--- src/rtl/vliw_pkg.sv ---
// Shared constants, slot map and loader state encoding for the VLIW packet loader.
package vliw_pkg;

  localparam int SLOTS     = 10;
  localparam int INST_W    = 32;
  localparam int PKT_W     = SLOTS * INST_W;
  localparam int MEM_DEPTH = 1024;
  localparam int AW        = 10;
  localparam int SLOT_W    = 4;

  localparam logic [SLOT_W-1:0] SLOT_ADD0  = 4'd0;
  localparam logic [SLOT_W-1:0] SLOT_ADD1  = 4'd1;
  localparam logic [SLOT_W-1:0] SLOT_MUL   = 4'd2;
  localparam logic [SLOT_W-1:0] SLOT_FADD0 = 4'd3;
  localparam logic [SLOT_W-1:0] SLOT_FADD1 = 4'd4;
  localparam logic [SLOT_W-1:0] SLOT_FMUL  = 4'd5;
  localparam logic [SLOT_W-1:0] SLOT_LOGIC = 4'd6;
  localparam logic [SLOT_W-1:0] SLOT_LDR   = 4'd7;
  localparam logic [SLOT_W-1:0] SLOT_STR   = 4'd8;
  localparam logic [SLOT_W-1:0] SLOT_MOV   = 4'd9;

  localparam logic [INST_W-1:0] NOP_INST = '0;

  typedef enum logic [1:0] {
    ST_IDLE = 2'd0,
    ST_FILL = 2'd1,
    ST_EMIT = 2'd2,
    ST_FULL = 2'd3
  } ld_state_e;

  function automatic logic slot_valid(input logic [SLOT_W-1:0] s);
    return s < SLOT_W'(SLOTS);
  endfunction

endpackage

--- src/rtl/vliw_packet_loader_if.sv ---
// Instruction stream in, packet write port out; the loader is the slave side.
interface vliw_packet_loader_if;
  import vliw_pkg::*;

  logic              in_valid;
  logic              in_ready;
  logic [INST_W-1:0] in_inst;
  logic [SLOT_W-1:0] in_slot;
  logic              in_eob;
  logic              wr_en;
  logic [AW-1:0]     wr_addr;
  logic [PKT_W-1:0]  wr_data;

  modport master (
    output in_valid, in_inst, in_slot, in_eob,
    input  in_ready, wr_en, wr_addr, wr_data
  );

  modport slave (
    input  in_valid, in_inst, in_slot, in_eob,
    output in_ready, wr_en, wr_addr, wr_data
  );

endinterface

--- src/rtl/vliw_bundle_reg.sv ---
// Slot array with occupancy bitmap; clear and write may coincide (write wins for its slot).
module vliw_bundle_reg
  import vliw_pkg::*;
(
  input  logic              clk,
  input  logic              rst,
  input  logic              clr,
  input  logic              wr,
  input  logic [SLOT_W-1:0] wr_slot,
  input  logic [INST_W-1:0] wr_inst,
  input  logic [SLOT_W-1:0] q_slot,
  output logic              hit,
  output logic [SLOTS-1:0]  occ,
  output logic [PKT_W-1:0]  pkt
);

  logic [INST_W-1:0] word [SLOTS];

  assign hit = slot_valid(q_slot) && occ[q_slot];

  always_ff @(posedge clk) begin
    if (rst) begin
      occ <= '0;
      for (int k = 0; k < SLOTS; k++) word[k] <= NOP_INST;
    end else begin
      if (clr) occ <= '0;
      if (wr && slot_valid(wr_slot)) begin
        occ[wr_slot]  <= 1'b1;
        word[wr_slot] <= wr_inst;
      end
    end
  end

  // Slot 0 lands in the MSBs; stale words in empty slots are masked to NOP.
  always_comb begin
    pkt = '0;
    for (int k = 0; k < SLOTS; k++)
      pkt[PKT_W-1-k*INST_W -: INST_W] = occ[k] ? word[k] : NOP_INST;
  end

endmodule

--- src/rtl/vliw_packet_loader.sv ---
// Packs slot-tagged instructions into 10-slot packets and writes them to consecutive
// instruction-memory addresses; one bubble per packet, stops at the end of memory.
module vliw_packet_loader
  import vliw_pkg::*;
(
  input  logic                 clk,
  input  logic                 rst,
  input  logic                 start,
  input  logic [AW-1:0]        base_addr,
  input  logic                 flush,
  vliw_packet_loader_if.slave  bus,
  output logic                 busy,
  output logic                 full,
  output logic [AW:0]          pkt_count,
  output logic                 err_slot,
  output logic                 err_dup
);

  ld_state_e state, state_nxt;

  logic [AW-1:0]     wr_ptr;
  logic              pend_vld;
  logic [INST_W-1:0] pend_inst;
  logic [SLOT_W-1:0] pend_slot;
  logic              pend_eob;
  logic [AW-1:0]     last_addr;
  logic [PKT_W-1:0]  last_data;

  logic              b_clr;
  logic              b_wr;
  logic [SLOT_W-1:0] b_slot;
  logic [INST_W-1:0] b_inst;
  logic              hit;
  logic [SLOTS-1:0]  occ;
  logic [PKT_W-1:0]  pkt;

  logic xfer;
  logic set_eslot;
  logic set_edup;
  logic stash;
  logic last_slot;

  assign bus.in_ready = (state == ST_FILL) && !start;
  assign xfer         = bus.in_valid && bus.in_ready;
  assign last_slot    = (wr_ptr == AW'(MEM_DEPTH - 1));

  assign bus.wr_en   = (state == ST_EMIT);
  assign bus.wr_addr = bus.wr_en ? wr_ptr : last_addr;
  assign bus.wr_data = bus.wr_en ? pkt : last_data;
  assign full        = (state == ST_FULL);
  assign busy        = (occ != '0) || pend_vld || (state == ST_EMIT);

  vliw_bundle_reg u_bundle (
    .clk     (clk),
    .rst     (rst),
    .clr     (b_clr),
    .wr      (b_wr),
    .wr_slot (b_slot),
    .wr_inst (b_inst),
    .q_slot  (bus.in_slot),
    .hit     (hit),
    .occ     (occ),
    .pkt     (pkt)
  );

  always_ff @(posedge clk) begin
    if (rst) state <= ST_IDLE;
    else     state <= state_nxt;
  end

  always_comb begin
    state_nxt = state;
    b_clr     = 1'b0;
    b_wr      = 1'b0;
    b_slot    = bus.in_slot;
    b_inst    = bus.in_inst;
    set_eslot = 1'b0;
    set_edup  = 1'b0;
    stash     = 1'b0;
    if (start) begin
      state_nxt = ST_FILL;
      b_clr     = 1'b1;
    end else begin
      case (state)
        ST_FILL: begin
          if (xfer) begin
            if (!slot_valid(bus.in_slot)) begin
              set_eslot = 1'b1;
            end else if (hit) begin
              // Collision closes the current bundle; the new word opens the next one.
              set_edup  = 1'b1;
              stash     = 1'b1;
              state_nxt = ST_EMIT;
            end else begin
              b_wr = 1'b1;
              if (bus.in_eob) state_nxt = ST_EMIT;
            end
          end
          if (flush && ((occ != '0) || b_wr)) state_nxt = ST_EMIT;
        end
        ST_EMIT: begin
          b_clr = 1'b1;
          if (last_slot) begin
            state_nxt = ST_FULL;
          end else begin
            if (pend_vld) begin
              b_wr   = 1'b1;
              b_slot = pend_slot;
              b_inst = pend_inst;
            end
            state_nxt = (pend_vld && pend_eob) ? ST_EMIT : ST_FILL;
          end
        end
        default: ;
      endcase
    end
  end

  always_ff @(posedge clk) begin
    if (rst) begin
      wr_ptr    <= '0;
      pkt_count <= '0;
      err_slot  <= 1'b0;
      err_dup   <= 1'b0;
      pend_vld  <= 1'b0;
      pend_inst <= '0;
      pend_slot <= '0;
      pend_eob  <= 1'b0;
      last_addr <= '0;
      last_data <= '0;
    end else begin
      if (state == ST_EMIT) begin
        last_addr <= wr_ptr;
        last_data <= pkt;
      end
      if (start) begin
        wr_ptr    <= base_addr;
        pkt_count <= '0;
        err_slot  <= 1'b0;
        err_dup   <= 1'b0;
        pend_vld  <= 1'b0;
      end else begin
        if (set_eslot) err_slot <= 1'b1;
        if (set_edup)  err_dup  <= 1'b1;
        if (stash) begin
          pend_vld  <= 1'b1;
          pend_inst <= bus.in_inst;
          pend_slot <= bus.in_slot;
          pend_eob  <= bus.in_eob;
        end
        if (state == ST_EMIT) begin
          wr_ptr    <= wr_ptr + 1'b1;
          pkt_count <= pkt_count + 1'b1;
          pend_vld  <= 1'b0;
        end
      end
    end
  end

endmodule

--- src/flat_wrapper.sv ---
// flat-port wrapper written by rule: the top's interface ports become plain ports
module vliw_packet_loader_flat import vliw_pkg::*;
  (clk, rst, start, base_addr, flush, busy, full, pkt_count, err_slot, err_dup, bus_in_valid, bus_in_inst, bus_in_slot, bus_in_eob, bus_in_ready, bus_wr_en, bus_wr_addr, bus_wr_data);
  vliw_packet_loader_if bus_i ();
  input  logic clk;
  input  logic rst;
  input  logic start;
  input  logic [AW-1:0] base_addr;
  input  logic flush;
  output logic busy;
  output logic full;
  output logic [AW:0] pkt_count;
  output logic err_slot;
  output logic err_dup;
  input wire logic [$bits(bus_i.in_valid)-1:0] bus_in_valid;
  input wire logic [$bits(bus_i.in_inst)-1:0] bus_in_inst;
  input wire logic [$bits(bus_i.in_slot)-1:0] bus_in_slot;
  input wire logic [$bits(bus_i.in_eob)-1:0] bus_in_eob;
  output wire logic [$bits(bus_i.in_ready)-1:0] bus_in_ready;
  output wire logic [$bits(bus_i.wr_en)-1:0] bus_wr_en;
  output wire logic [$bits(bus_i.wr_addr)-1:0] bus_wr_addr;
  output wire logic [$bits(bus_i.wr_data)-1:0] bus_wr_data;
  assign bus_i.in_valid = bus_in_valid;
  assign bus_i.in_inst = bus_in_inst;
  assign bus_i.in_slot = bus_in_slot;
  assign bus_i.in_eob = bus_in_eob;
  assign bus_in_ready = bus_i.in_ready;
  assign bus_wr_en = bus_i.wr_en;
  assign bus_wr_addr = bus_i.wr_addr;
  assign bus_wr_data = bus_i.wr_data;
  vliw_packet_loader u_core (.clk(clk), .rst(rst), .start(start), .base_addr(base_addr), .flush(flush), .bus(bus_i), .busy(busy), .full(full), .pkt_count(pkt_count), .err_slot(err_slot), .err_dup(err_dup));
endmodule
--- config.mk ---
export PLATFORM = ihp-sg13g2
export DESIGN_NAME = vliw_packet_loader_flat
export DESIGN_NICKNAME = d
export VERILOG_FILES = /design/src/rtl/vliw_pkg.sv /design/src/rtl/vliw_packet_loader_if.sv /design/src/rtl/vliw_bundle_reg.sv /design/src/rtl/vliw_packet_loader.sv /design/src/flat_wrapper.sv
export SDC_FILE = /design/constraint.sdc
export NUM_CORES = 1
export LEC_CHECK = 0
export BUFFER_PORTS_ARGS = -buffer_cell sg13g2_buf_4
export CAP_MARGIN = 10
export CELL_PAD_IN_SITES_DETAIL_PLACEMENT = 1
export CELL_PAD_IN_SITES_GLOBAL_PLACEMENT = 2
export CORE_AREA = 25 25 532 535
export CTS_CLUSTER_SIZE = 5
export DETAILED_ROUTE_END_ITERATION = 7
export DIE_AREA = 0 0 557 560
export PLACE_DENSITY = 0.52
export SYNTH_ARGS = -nofsm -noshare
export SYNTH_HDL_FRONTEND = slang
export SYNTH_SLANG_ARGS = --single-unit
--- constraint.sdc ---
create_clock -name clk -period 1.53 [get_ports clk]
set_input_delay 0.0765 -clock clk [delete_from_list [all_inputs] [get_ports clk]]
set_output_delay 0.0765 -clock clk [all_outputs]
set_load 0.02 [all_outputs]
==> results.sh, run 1 <==
export IMPL_status="complete, but fails checks"
export IMPL_violations="fanout limit, setup timing"
export IMPL_firstDrtPassIters=4
export IMPL_ir_drop_mv=12.7
export IMPL_setup_violations=660
export IMPL_finalHoldViolations=0
export IMPL_clock_path_buffers=4
export IMPL_arrival_ps=2340
export IMPL_cp_max_fo=8
export IMPL_ios=399
export IMPL_min_path_cells=6
export IMPL_die_height_um=560
export IMPL_num_rows=134
export IMPL_drt_initial_drc_count=965
export IMPL_syn_cell_area_mm2=0.0638
export IMPL_core_area_mm2=0.257
export IMPL_criticalPathCategory="reg -> reg"
export IMPL_fin_crit_ps=2010
export IMPL_cts_made_buffers=194
export IMPL_clkTransAtPathRegs_ps=20
export IMPL_max_freq_mhz=497
export IMPL_start_kind="flop"
export IMPL_metal4_length_um=673
export IMPL_power_leakage_uw=10.4
export IMPL_gr_total_overflow=0
export IMPL_combPwrFrac=0.022
export IMPL_area_growth_pct=50.3
export IMPL_grt_pass1_wl_um=272000
export IMPL_final_common_cell="tiehi"
export IMPL_portBuffers=398
export IMPL_holdCritPathClass="in -> reg"
export IMPL_finClkSkew_ps=65.6
export IMPL_pwr_share_clk=0.508
export IMPL_drive_gt1_frac=0.204
export IMPL_r2r_end="u_core.last_data[305]$_SDFF_PP0_"
export IMPL_grt_max_degree=17
export IMPL_tap_cells=0
export IMPL_final_cell_mix="723 x tiehi, 720 x dfrbpq_1, 635 x buf_1, 428 x buf_4, 339 x and2_1"
export IMPL_min_from="start"
export IMPL_dp_hpwl_um=152000
export IMPL_r2r_slack_ps=-480
export IMPL_maxSlewHeadroom=0.838
export IMPL_via_per_inst=4.96
export IMPL_worstSkewPairLatency_ps=470
export IMPL_synth_simple_area_share=0.174
export IMPL_seqPwrFrac=0.470
export IMPL_clock_sinks=723
export IMPL_yosysWarnings=1
export IMPL_post_synth_num_cell_types=37
export IMPL_ant_nets=0
export IMPL_antenna_found_initial=7
export IMPL_drv_fanout=2
export IMPL_placedInstanceArea_mm2=0.0784
export IMPL_syn_area_per_cell_um2=18.5
export IMPL_nets=5647
export IMPL_start_util=0.249
export IMPL_power_internal_uw=45900
export IMPL_hold_ws_ps=175
export IMPL_reg2regPathDepth=22
export IMPL_h_tree_depth=5
export IMPL_cp_required_ps=1850
export IMPL_drc=0
export IMPL_avgRoutedWirePerCell_um=34.7
export IMPL_clockRootBuffer="buf_16"
export IMPL_tritoncts="done"
export IMPL_grt_usage=0.0798
export IMPL_crit_path_end_kind="flop"
export IMPL_drv_slew=0
export IMPL_synth_area_mux_share=0.0955
export IMPL_num_vias=27800
export IMPL_p_sw_uw=8710
export IMPL_ys_ff_latch=723
export IMPL_tightest_slew_ps=407
export IMPL_gp_congestion=0.515
export IMPL_wl_metal2_um=104000
export IMPL_min_to="u_core.wr_ptr[6]$_SDFFE_PP0P_"
export IMPL_synthCells=3453
export IMPL_reg2reg_from="u_core.state[0]$_SDFFE_PP0P_"
export IMPL_rsz0062_at_grt="true"
export IMPL_post_place_ws_ps=-497
export IMPL_finalWirelength_um=194000
export IMPL_timing_final_ws_setup_ps=-484
export IMPL_first_global_vias=31100
export IMPL_fin_crit_sh=1.32
export IMPL_fill_cells=17500
export IMPL_dr_wl_metal3_um=90100
export IMPL_dieArea_mm2=0.312
export IMPL_dieWidth_um=557
export IMPL_ys_seq_area_frac=0.555
export IMPL_drv_cap=0
export IMPL_synthXorXnorAreaFrac=0.00478
export IMPL_synth_comb_area_leader="simple AND/OR/NAND/NOR gates"
export IMPL_post_route_cell_area_mm2=0.0959
export IMPL_swShare=0.159
export IMPL_power_density_mw_per_mm2=570
export IMPL_synth_compound_area_frac=0.0701
==> how the worst max path moves through the flow <==
| stage | start | to | slack [ps] |
|---|---|---|---|
| after floorplan | u_core.u_bundle.occ[3]$_SDFF_PP0_ | u_core.u_bundle.word[7][11]$_SDFFCE_PN0P_ | 90 |
| after global placement | u_core.state[0]$_SDFFE_PP0P_ | u_core.u_bundle.word[6][19]$_SDFFCE_PN0P_ | -480 |
| after detailed placement | u_core.state[0]$_SDFFE_PP0P_ | u_core.u_bundle.word[3][8]$_SDFFCE_PN0P_ | -500 |
| after CTS | u_core.state[0]$_SDFFE_PP0P_ | bus_wr_data[215] | -480 |
| after global routing | u_core.state[0]$_SDFFE_PP0P_ | bus_wr_data[6] | -560 |
| final | u_core.state[0]$_SDFFE_PP0P_ | u_core.last_data[305]$_SDFF_PP0_ | -480 |
==> synth_stat cells, drive strengths merged <==
| master | number | area share |
|---|---|---|
| a21o | 6 | 0.0012 |
| a21oi | 88 | 0.013 |
| a221oi | 34 | 0.0077 |
| a22oi | 5 | 0.00085 |
| and2 | 339 | 0.048 |
| and4 | 5 | 0.0011 |
| buf | 333 | 0.071 |
| dfrbpq | 723 | 0.55 |
| inv | 333 | 0.029 |
| mux2 | 336 | 0.096 |
| nand2 | 176 | 0.023 |
| nand2b | 2 | 0.00028 |
| nand3 | 328 | 0.047 |
| nand4 | 7 | 0.0012 |
| nor2 | 37 | 0.0045 |
| nor2b | 325 | 0.046 |
| nor3 | 8 | 0.0014 |
| nor4 | 4 | 0.00068 |
| o21ai | 336 | 0.048 |
| or2 | 2 | 0.00028 |
| or3 | 3 | 0.00060 |
| or4 | 1 | 0.00023 |
| tiehi | 1 | 0.00011 |
| xnor2 | 13 | 0.0030 |
| xor2 | 8 | 0.0018 |
==> critical path, cell delays in order, from the launching register on <==
cell,delay (ps)
dfrbpq_2,200
buf_8,80
nand2b_1,80
inv_2,60
buf_8,90
buf_16,90
buf_16,80
buf_16,90
buf_16,80
buf_16,70
buf_16,70
o21ai_1,160
buf_1,110
buf_1,60
buf_1,60
buf_1,60
buf_1,60
buf_1,70
buf_1,80
buf_1,70
buf_1,60
buf_1,60
and2_1,80
==> logic make-up (layout without fill, tap and decap cells) <==
kind of cell / after synthesis / count (layout)
other: 1 / 725
buffers and inverters: 666 / 2100
AOI/OAI and AO/OA: 469 / 469
DFF: 723 / 723
xor gates and xnor gates: 21 / 21
and+or+nand+nor: 1237 / 1237
muxes: 336 / 336
==> metal layers <==
metal	global-route usage	share of wire	vias to the layer above
Metal5	0	0.00011	-
Metal3	0.136	0.46	118
Metal2	0.187	0.53	12300
Metal4	0	0.0035	4
Metal1	-	-	15400
==> power by group through the flow <==
stage	clock network [µW]	logic, µW	registers (µW)
5_1_grt	29100	1380	25700
2_1_floorplan	0	536	25900
3_3_place_gp	0	1090	25900
3_5_place_dp	0	1080	25900
6_report	27700	1220	25700
4_1_cts	28100	1210	25700
==> area by class of cell <==
type                    instances  area [µm²]  area share
flip-flops and latches        723       35400       0.369
multi-input cells            2063       22000       0.230
repair buffers               1557       21900       0.228
clock buffers                 209        9480      0.0988
tie cells                     723        5250      0.0547
inverters                     333        1830      0.0191
diodes                          2        10.9    0.000113
clock inverters                 1        7.26   0.0000757
==> metrics by stage <==
| step | setup TNS (ps) | util | cells | total power [µW] |
|---|---|---|---|---|
| finish | -96040 | 0.374 | 5611 | 54700 |
| global route | -229420 | 0.374 | 5609 | 56200 |
| CTS | -208690 | 0.365 | 5499 | 55000 |
| detailed placement | -96240 | 0.306 | 4927 | 27000 |
| global placement | -67900 | 0.305 | 4920 | 27000 |
| floorplan | 0 | - | 4175 | 26400 |
==> state kept, by name, summed over array words and instances (netlist names) <==
| register | cells |
|---|---|
| u_core.err_dup | 1 |
| u_core.err_slot | 1 |
| u_core.last_addr | 10 |
| u_core.last_data | 320 |
| u_core.pend_eob | 1 |
| u_core.pend_inst | 32 |
| u_core.pend_slot | 4 |
| u_core.pend_vld | 1 |
| u_core.pkt_count | 11 |
| u_core.state | 2 |
| u_core.u_bundle.occ | 10 |
| u_core.u_bundle.word | 320 |
| u_core.wr_ptr | 10 |
==> timing repair <==
item,4_1_cts,5_1_grt
endpoints found under the setup margin,795,701
resized for setup,251,134
hold endpoints to repair,99,10
setup buffers,313,165
pin swaps,86,64
hold buffers,51,11
Note: power is estimated with default switching activity, not from simulation.
==> run 2: changes to the inputs <==
--- a/config.mk
+++ b/config.mk
@@ -13,7 +13,7 @@
 export CTS_CLUSTER_SIZE = 5
 export DETAILED_ROUTE_END_ITERATION = 7
 export DIE_AREA = 0 0 557 560
-export PLACE_DENSITY = 0.52
+export PLACE_DENSITY = 0.5
 export SYNTH_ARGS = -nofsm -noshare
 export SYNTH_HDL_FRONTEND = slang
 export SYNTH_SLANG_ARGS = --single-unit
==> constraint.sdc (replaced) <==
create_clock -name clk -period 2.2 [get_ports clk]
set_input_delay 0.11 -clock clk [delete_from_list [all_inputs] [get_ports clk]]
set_output_delay 0.11 -clock clk [all_outputs]
set_load 0.02 [all_outputs]
==> run 2 against run 1 <==
Effect of this change: the flow finishes with violations (fanout limit); non-clock buffer count decreased by 578; clock power shrank 30%; global-route usage fell by 0.26 points; worst hold slack worse by 63 ps; largest power group unchanged.
==> results.sh, run 2 (same netlist as run 1, synthesis figures left out) <==
export IMPL_power_internal_uw=31800
export IMPL_swShare=0.159
export IMPL_first_global_vias=29200
export IMPL_portBuffers=398
export IMPL_wl_metal2_um=97500
export IMPL_p_sw_uw=6030
export IMPL_crit_path_end_kind="flop"
export IMPL_dp_hpwl_um=150000
export IMPL_fin_crit_sh=0.959
export IMPL_path_cells="dlygate4sd3_1 -> buf_4 -> mux2_1 -> o21ai_1 -> or4_1 -> a21oi_1 -> buf_8 -> buf_2 -> nand2_1 -> a21oi_1 -> dlygate4sd3_1"
export IMPL_finalWirelength_um=187000
export IMPL_die_height_um=560
export IMPL_cp_slowest_cell="dlygate4sd3_1"
export IMPL_arrival_ps=2410
export IMPL_clkTransAtPathRegs_ps=20
export IMPL_nets=5069
export IMPL_cts_made_buffers=194
export IMPL_dieWidth_um=557
export IMPL_holdCritPathClass="in -> reg"
export IMPL_drv_fanout=1
export IMPL_clock_path_buffers=4
export IMPL_via_per_inst=5.15
export IMPL_start_util=0.249
export IMPL_metal4_length_um=878
export IMPL_antenna_found_initial=10
export IMPL_ant_nets=0
export IMPL_num_vias=25900
export IMPL_tritoncts="done"
export IMPL_area_growth_pct=33.6
export IMPL_power_uw=37900
export IMPL_power_density_mw_per_mm2=444
export IMPL_grt_max_degree=17
export IMPL_pwr_share_clk=0.510
export IMPL_finalHoldViolations=0
export IMPL_n_antenna_cell=0
export IMPL_seqPwrFrac=0.472
export IMPL_fin_crit_ps=2110
export IMPL_dieArea_mm2=0.312
export IMPL_worstSkewPairLatency_ps=430
export IMPL_cp_slowest_stage_delay_ps=390
export IMPL_h_tree_depth=5
export IMPL_fin_tns_setup_ps=0
export IMPL_avgRoutedWirePerCell_um=37.2
export IMPL_gr_total_overflow=0
export IMPL_max_freq_mhz=474
export IMPL_final_common_cell="tiehi"
export IMPL_num_rows=134
export IMPL_start_kind="input pin"
export IMPL_combPwrFrac=0.019
export IMPL_power_leakage_uw=10.9
export IMPL_tap_cells=0
export IMPL_grt_pass1_wl_um=262000
export IMPL_cp_max_fo=8
export IMPL_gp_congestion=0.513
export IMPL_grt_usage=0.0772
export IMPL_drt_initial_drc_count=894
export IMPL_core_area_mm2=0.257
export IMPL_criticalPathCategory="in -> reg"
export IMPL_final_cell_mix="723 x tiehi, 720 x dfrbpq_1, 414 x buf_4, 372 x buf_1, 339 x and2_1"
export IMPL_drv_slew=0
export IMPL_clockRootBuffer="buf_16"
export IMPL_cp_required_ps=2500
export IMPL_ios=399
export IMPL_fill_cells=17800
export IMPL_drc=0
export IMPL_firstDrtPassIters=4
export IMPL_setup_violations=0
export IMPL_clock_sinks=723
export IMPL_status="complete, but fails checks"
export IMPL_finClkSkew_ps=13.7
export IMPL_ir_drop_mv=5.10
export IMPL_drive_gt1_frac=0.165
export IMPL_drv_cap=0
export IMPL_violations="fanout limit"
export IMPL_dr_wl_metal3_um=88500
export IMPL_tightest_slew_ps=444
export IMPL_reg_largest_list="u_core.last_data (320), u_core.u_bundle.word (320), u_core.pend_inst (32)"
export IMPL_maxSlewHeadroom=0.823
-- run 2: cell count changes in the layout (fill, tap and decap cells not counted), sizes merged --
cell         before   now
buf            1704  1132
dlygate4sd3      62    56
antennanp         2     0
-- run 2: repair_timing --
| item | in CTS | in global routing |
|---|---|---|
| pin swaps | 4 | 6 |
| endpoints found under the setup margin | 163 | 174 |
| hold buffers | 56 | 0 |
| setup buffers | 5 | 7 |
| resized for setup | 17 | 27 |
| endpoints found under the hold margin | 59 | 0 |
-- run 2: power groups by stage --
stage                     Combinational (µW)  Sequential (µW)  Clock, µW
after floorplan                          373            18000          0
after global placement                   645            18000          0
after detailed placement                 640            18000          0
after CTS                                717            17900      19500
after global routing                     815            17900      20200
final                                    710            17900      19300
-- run 2: through the flow --
step                      cell area (µm²)  utilization  hold WS [ps]  instances  setup slack, ps
after floorplan                     69100            -           216       4175              759
after global placement              74700        0.291           287       4752            -64.6
after detailed placement            74700        0.291           294       4753            -86.7
after CTS                           85200        0.332          10.8       5024             20.1
after global routing                85300        0.332          13.9       5031            -1.92
final                               85300        0.332           111       5031             89.2
-- run 2: per-layer routing --
metal	share of wire	GRT usage	vias up
Metal5	0.00061	0	-
Metal4	0.0047	0	16
Metal3	0.47	0.134	146
Metal2	0.52	0.179	11500
Metal1	-	-	14300
-- run 2: final cells by class --
class | instances | area (µm²) | area share
flip-flops and latches | 723 | 35400 | 0.415
multi-input cells | 2063 | 22000 | 0.258
repair buffers | 979 | 11300 | 0.132
clock buffers | 209 | 9480 | 0.111
tie cells | 723 | 5250 | 0.0615
inverters | 333 | 1840 | 0.0216
clock inverters | 1 | 7.26 | 0.0000851
-- run 2: worst paths after layout --
path,from,endpoint,slack (ps),depth (start not counted)
worst max-delay path,bus_in_slot[2],u_core.pend_inst[25]$_SDFFE_PP0P_,90,11
worst max register to register,u_core.u_bundle.occ[3]$_SDFF_PP0_,u_core.pend_inst[25]$_SDFFE_PP0P_,120,9
worst min register to register,u_core.pend_inst[0]$_SDFFE_PP0P_,u_core.pend_inst[0]$_SDFFE_PP0P_,300,2
worst min-delay path,rst,u_core.pend_inst[12]$_SDFFE_PP0P_,110,3
-- run 2: worst max-delay path: cells and delay by family --
family	cells	cell delay, ps
buffers and inverters	5	1230
AO/OA/AOI/OAI	3	520
AND/OR/NAND/NOR	2	400
multiplexers	1	140
==> run 3: changes to the inputs <==
--- a/config.mk
+++ b/config.mk
@@ -9,10 +9,10 @@
 export CAP_MARGIN = 10
 export CELL_PAD_IN_SITES_DETAIL_PLACEMENT = 1
 export CELL_PAD_IN_SITES_GLOBAL_PLACEMENT = 2
-export CORE_AREA = 25 25 532 535
+export CORE_AREA = 25 25 741 387
 export CTS_CLUSTER_SIZE = 5
 export DETAILED_ROUTE_END_ITERATION = 7
-export DIE_AREA = 0 0 557 560
+export DIE_AREA = 0 0 766 412
 export PLACE_DENSITY = 0.5
 export SYNTH_ARGS = -nofsm -noshare
 export SYNTH_HDL_FRONTEND = slang
==> run 3 against run 2 <==
Effect of this change: the run still ends with fanout limit unresolved; global-route usage hardly changed; first-iteration DRC count fell by 10%; highest routed layer is now Metal4; worst hold slack gained 140 ps; combinational power hardly changed; cell area grew 0.17%; via count increased by 0.77%; worst setup slack improved by 120 ps; clock skew grew 7.2 ps; critical path depth rose by 9; power is 0.21% higher; maximum frequency rose by 5.9%.
==> results.sh, run 3 (same netlist as run 1, synthesis figures left out) <==
export IMPL_power_uw=38000
export IMPL_ios=399
export IMPL_holdCritPathClass="in -> reg"
export IMPL_antenna_found_initial=0
export IMPL_tritoncts="done"
export IMPL_cp_common_cell="buf_1"
export IMPL_finClkSkew_ps=20.9
export IMPL_clockRootBuffer="buf_16"
export IMPL_cp_top_family="buffers and inverters"
export IMPL_die_height_um=412
export IMPL_via_per_inst=5.20
export IMPL_ant_nets=0
export IMPL_clock_path_buffers=4
export IMPL_status="complete, but fails checks"
export IMPL_tap_cells=0
export IMPL_finalHoldViolations=0
export IMPL_num_vias=26100
export IMPL_drt_initial_drc_count=804
export IMPL_clkTransAtPathRegs_ps=20
export IMPL_area_growth_pct=33.8
export IMPL_path_buf_inv=16
export IMPL_fin_crit_ps=1990
export IMPL_core_area_mm2=0.257
export IMPL_grt_usage=0.0775
export IMPL_drv_cap=0
export IMPL_avgRoutedWirePerCell_um=38.1
export IMPL_violations="fanout limit"
export IMPL_cp_slowest_cell="dfrbpq_1"
export IMPL_cp_max_fo=8
export IMPL_setup_violations=0
export IMPL_timing_final_ws_setup_ps=207
export IMPL_dp_hpwl_um=153000
export IMPL_ir_drop_mv=11.6
export IMPL_dr_wl_metal3_um=103000
export IMPL_metal4_length_um=339
export IMPL_wl_metal2_um=88100
export IMPL_fill_cells=17700
export IMPL_cp_slowest_stage_delay_ps=220
export IMPL_clock_sinks=723
export IMPL_fin_crit_sh=0.906
export IMPL_top_layer="Metal4"
export IMPL_finalWirelength_um=191000
export IMPL_drive_gt1_frac=0.169
export IMPL_n_antenna_cell=0
export IMPL_criticalPathCategory="reg -> reg"
export IMPL_gr_total_overflow=0
export IMPL_fin_tns_setup_ps=0
export IMPL_num_rows=95
export IMPL_arrival_ps=2300
export IMPL_rsz0062_at_grt="false"
export IMPL_power_density_mw_per_mm2=444
export IMPL_portBuffers=398
export IMPL_start_util=0.248
export IMPL_worstSkewPairLatency_ps=430
export IMPL_drc=0
export IMPL_power_leakage_uw=10.9
export IMPL_maxSlewHeadroom=0.773
export IMPL_grt_pass1_wl_um=269000
export IMPL_dieWidth_um=766
export IMPL_path_cells="buf_2 -> nand2b_2 -> inv_4 -> buf_8 -> buf_8 -> buf_8 -> buf_2 -> nand3_1 -> o21ai_1 -> buf_1 -> buf_1 -> buf_1 -> buf_1 -> buf_1 -> buf_1 -> buf_1 -> buf_1 -> buf_1 -> buf_1 -> and2_1"
export IMPL_post_route_cell_area_mm2=0.0854
export IMPL_reg_largest_list="u_core.last_data (320), u_core.u_bundle.word (320), u_core.pend_inst (32)"
export IMPL_start_kind="flop"
export IMPL_grt_max_degree=17
export IMPL_first_global_vias=30000
export IMPL_cp_required_ps=2510
export IMPL_firstDrtPassIters=4
export IMPL_gp_congestion=0.485
export IMPL_max_freq_mhz=502
export IMPL_nets=5065
export IMPL_crit_path_end_kind="flop"
export IMPL_cts_made_buffers=194
export IMPL_drv_fanout=1
export IMPL_final_cell_mix="723 x dfrbpq_1, 723 x tiehi, 425 x buf_4, 354 x buf_1, 339 x and2_1"
export IMPL_drv_slew=0
export IMPL_h_tree_depth=5
export IMPL_post_place_ws_ps=51.9
export IMPL_dieArea_mm2=0.316
export IMPL_tightest_slew_ps=570
export IMPL_placedInstanceArea_mm2=0.0747
==> run 3: cell types whose count changed in the layout (fill, tap and decap cells not counted), sizes merged <==
cell,previous run,this run
buf,1132,1130
dlygate4sd3,56,54
==> run 3: timing repair <==
action	4_1_cts	5_1_grt
endpoints found under the hold margin	51	0
setup endpoints to repair	224	297
setup buffers	18	6
resized for setup	21	27
pin swaps	1	3
hold buffers	54	0
==> run 3: area by class of cell <==
type / instances / area [µm²] / area share
clock buffers: 209 / 9480 / 0.111
clock inverters: 1 / 7.26 / 0.0000850
inverters: 333 / 1840 / 0.0215
multi-input cells: 2063 / 22000 / 0.258
flip-flops and latches: 723 / 35400 / 0.415
tie cells: 723 / 5250 / 0.0614
repair buffers: 975 / 11400 / 0.133
==> run 3: worst register-to-register path: cells and delay by family (launching register included) <==
| family | cells | stage delay (ps) |
|---|---|---|
| AO/OA/AOI/OAI | 1 | 70 |
| buffers and inverters | 16 | 1310 |
| flip-flops | 1 | 220 |
| AND/OR/NAND/NOR | 3 | 270 |
==> run 3: through the flow <==
step	instances	utilization	hold slack [ps]
final	5027	0.333	256
after global routing	5027	0.333	137
after CTS	5021	0.332	113
after detailed placement	4739	0.291	297
after global placement	4739	0.291	287
after floorplan	4175	-	216
==> run 3: per-layer routing <==
| layer | track usage | vias up |
|---|---|---|
| Metal1 | - | 14200 |
| Metal2 | 0.156 | 11800 |
| Metal3 | 0.153 | 55 |
| Metal4 | 0 | 0 |
| Metal5 | 0 | - |
==> run 3: final timing paths <==
kind	start	end	slack (ps)	cells after the start
hold / removal	base_addr[5]	u_core.wr_ptr[5]$_SDFFE_PP0P_	260	4
hold reg to reg	u_core.err_dup$_SDFFE_PP0P_	u_core.err_dup$_SDFFE_PP0P_	300	2
setup reg to reg	u_core.state[1]$_SDFFE_PP0P_	u_core.last_data[181]$_SDFF_PP0_	210	20
setup / recovery	u_core.state[1]$_SDFFE_PP0P_	u_core.last_data[181]$_SDFF_PP0_	210	20
==> run 3: power breakdown <==
group / internal, µW / switching (µW)
Sequential: 17900 / 12.9
Clock: 13800 / 5590
Combinational: 203 / 507
Total: 31800 / 6110
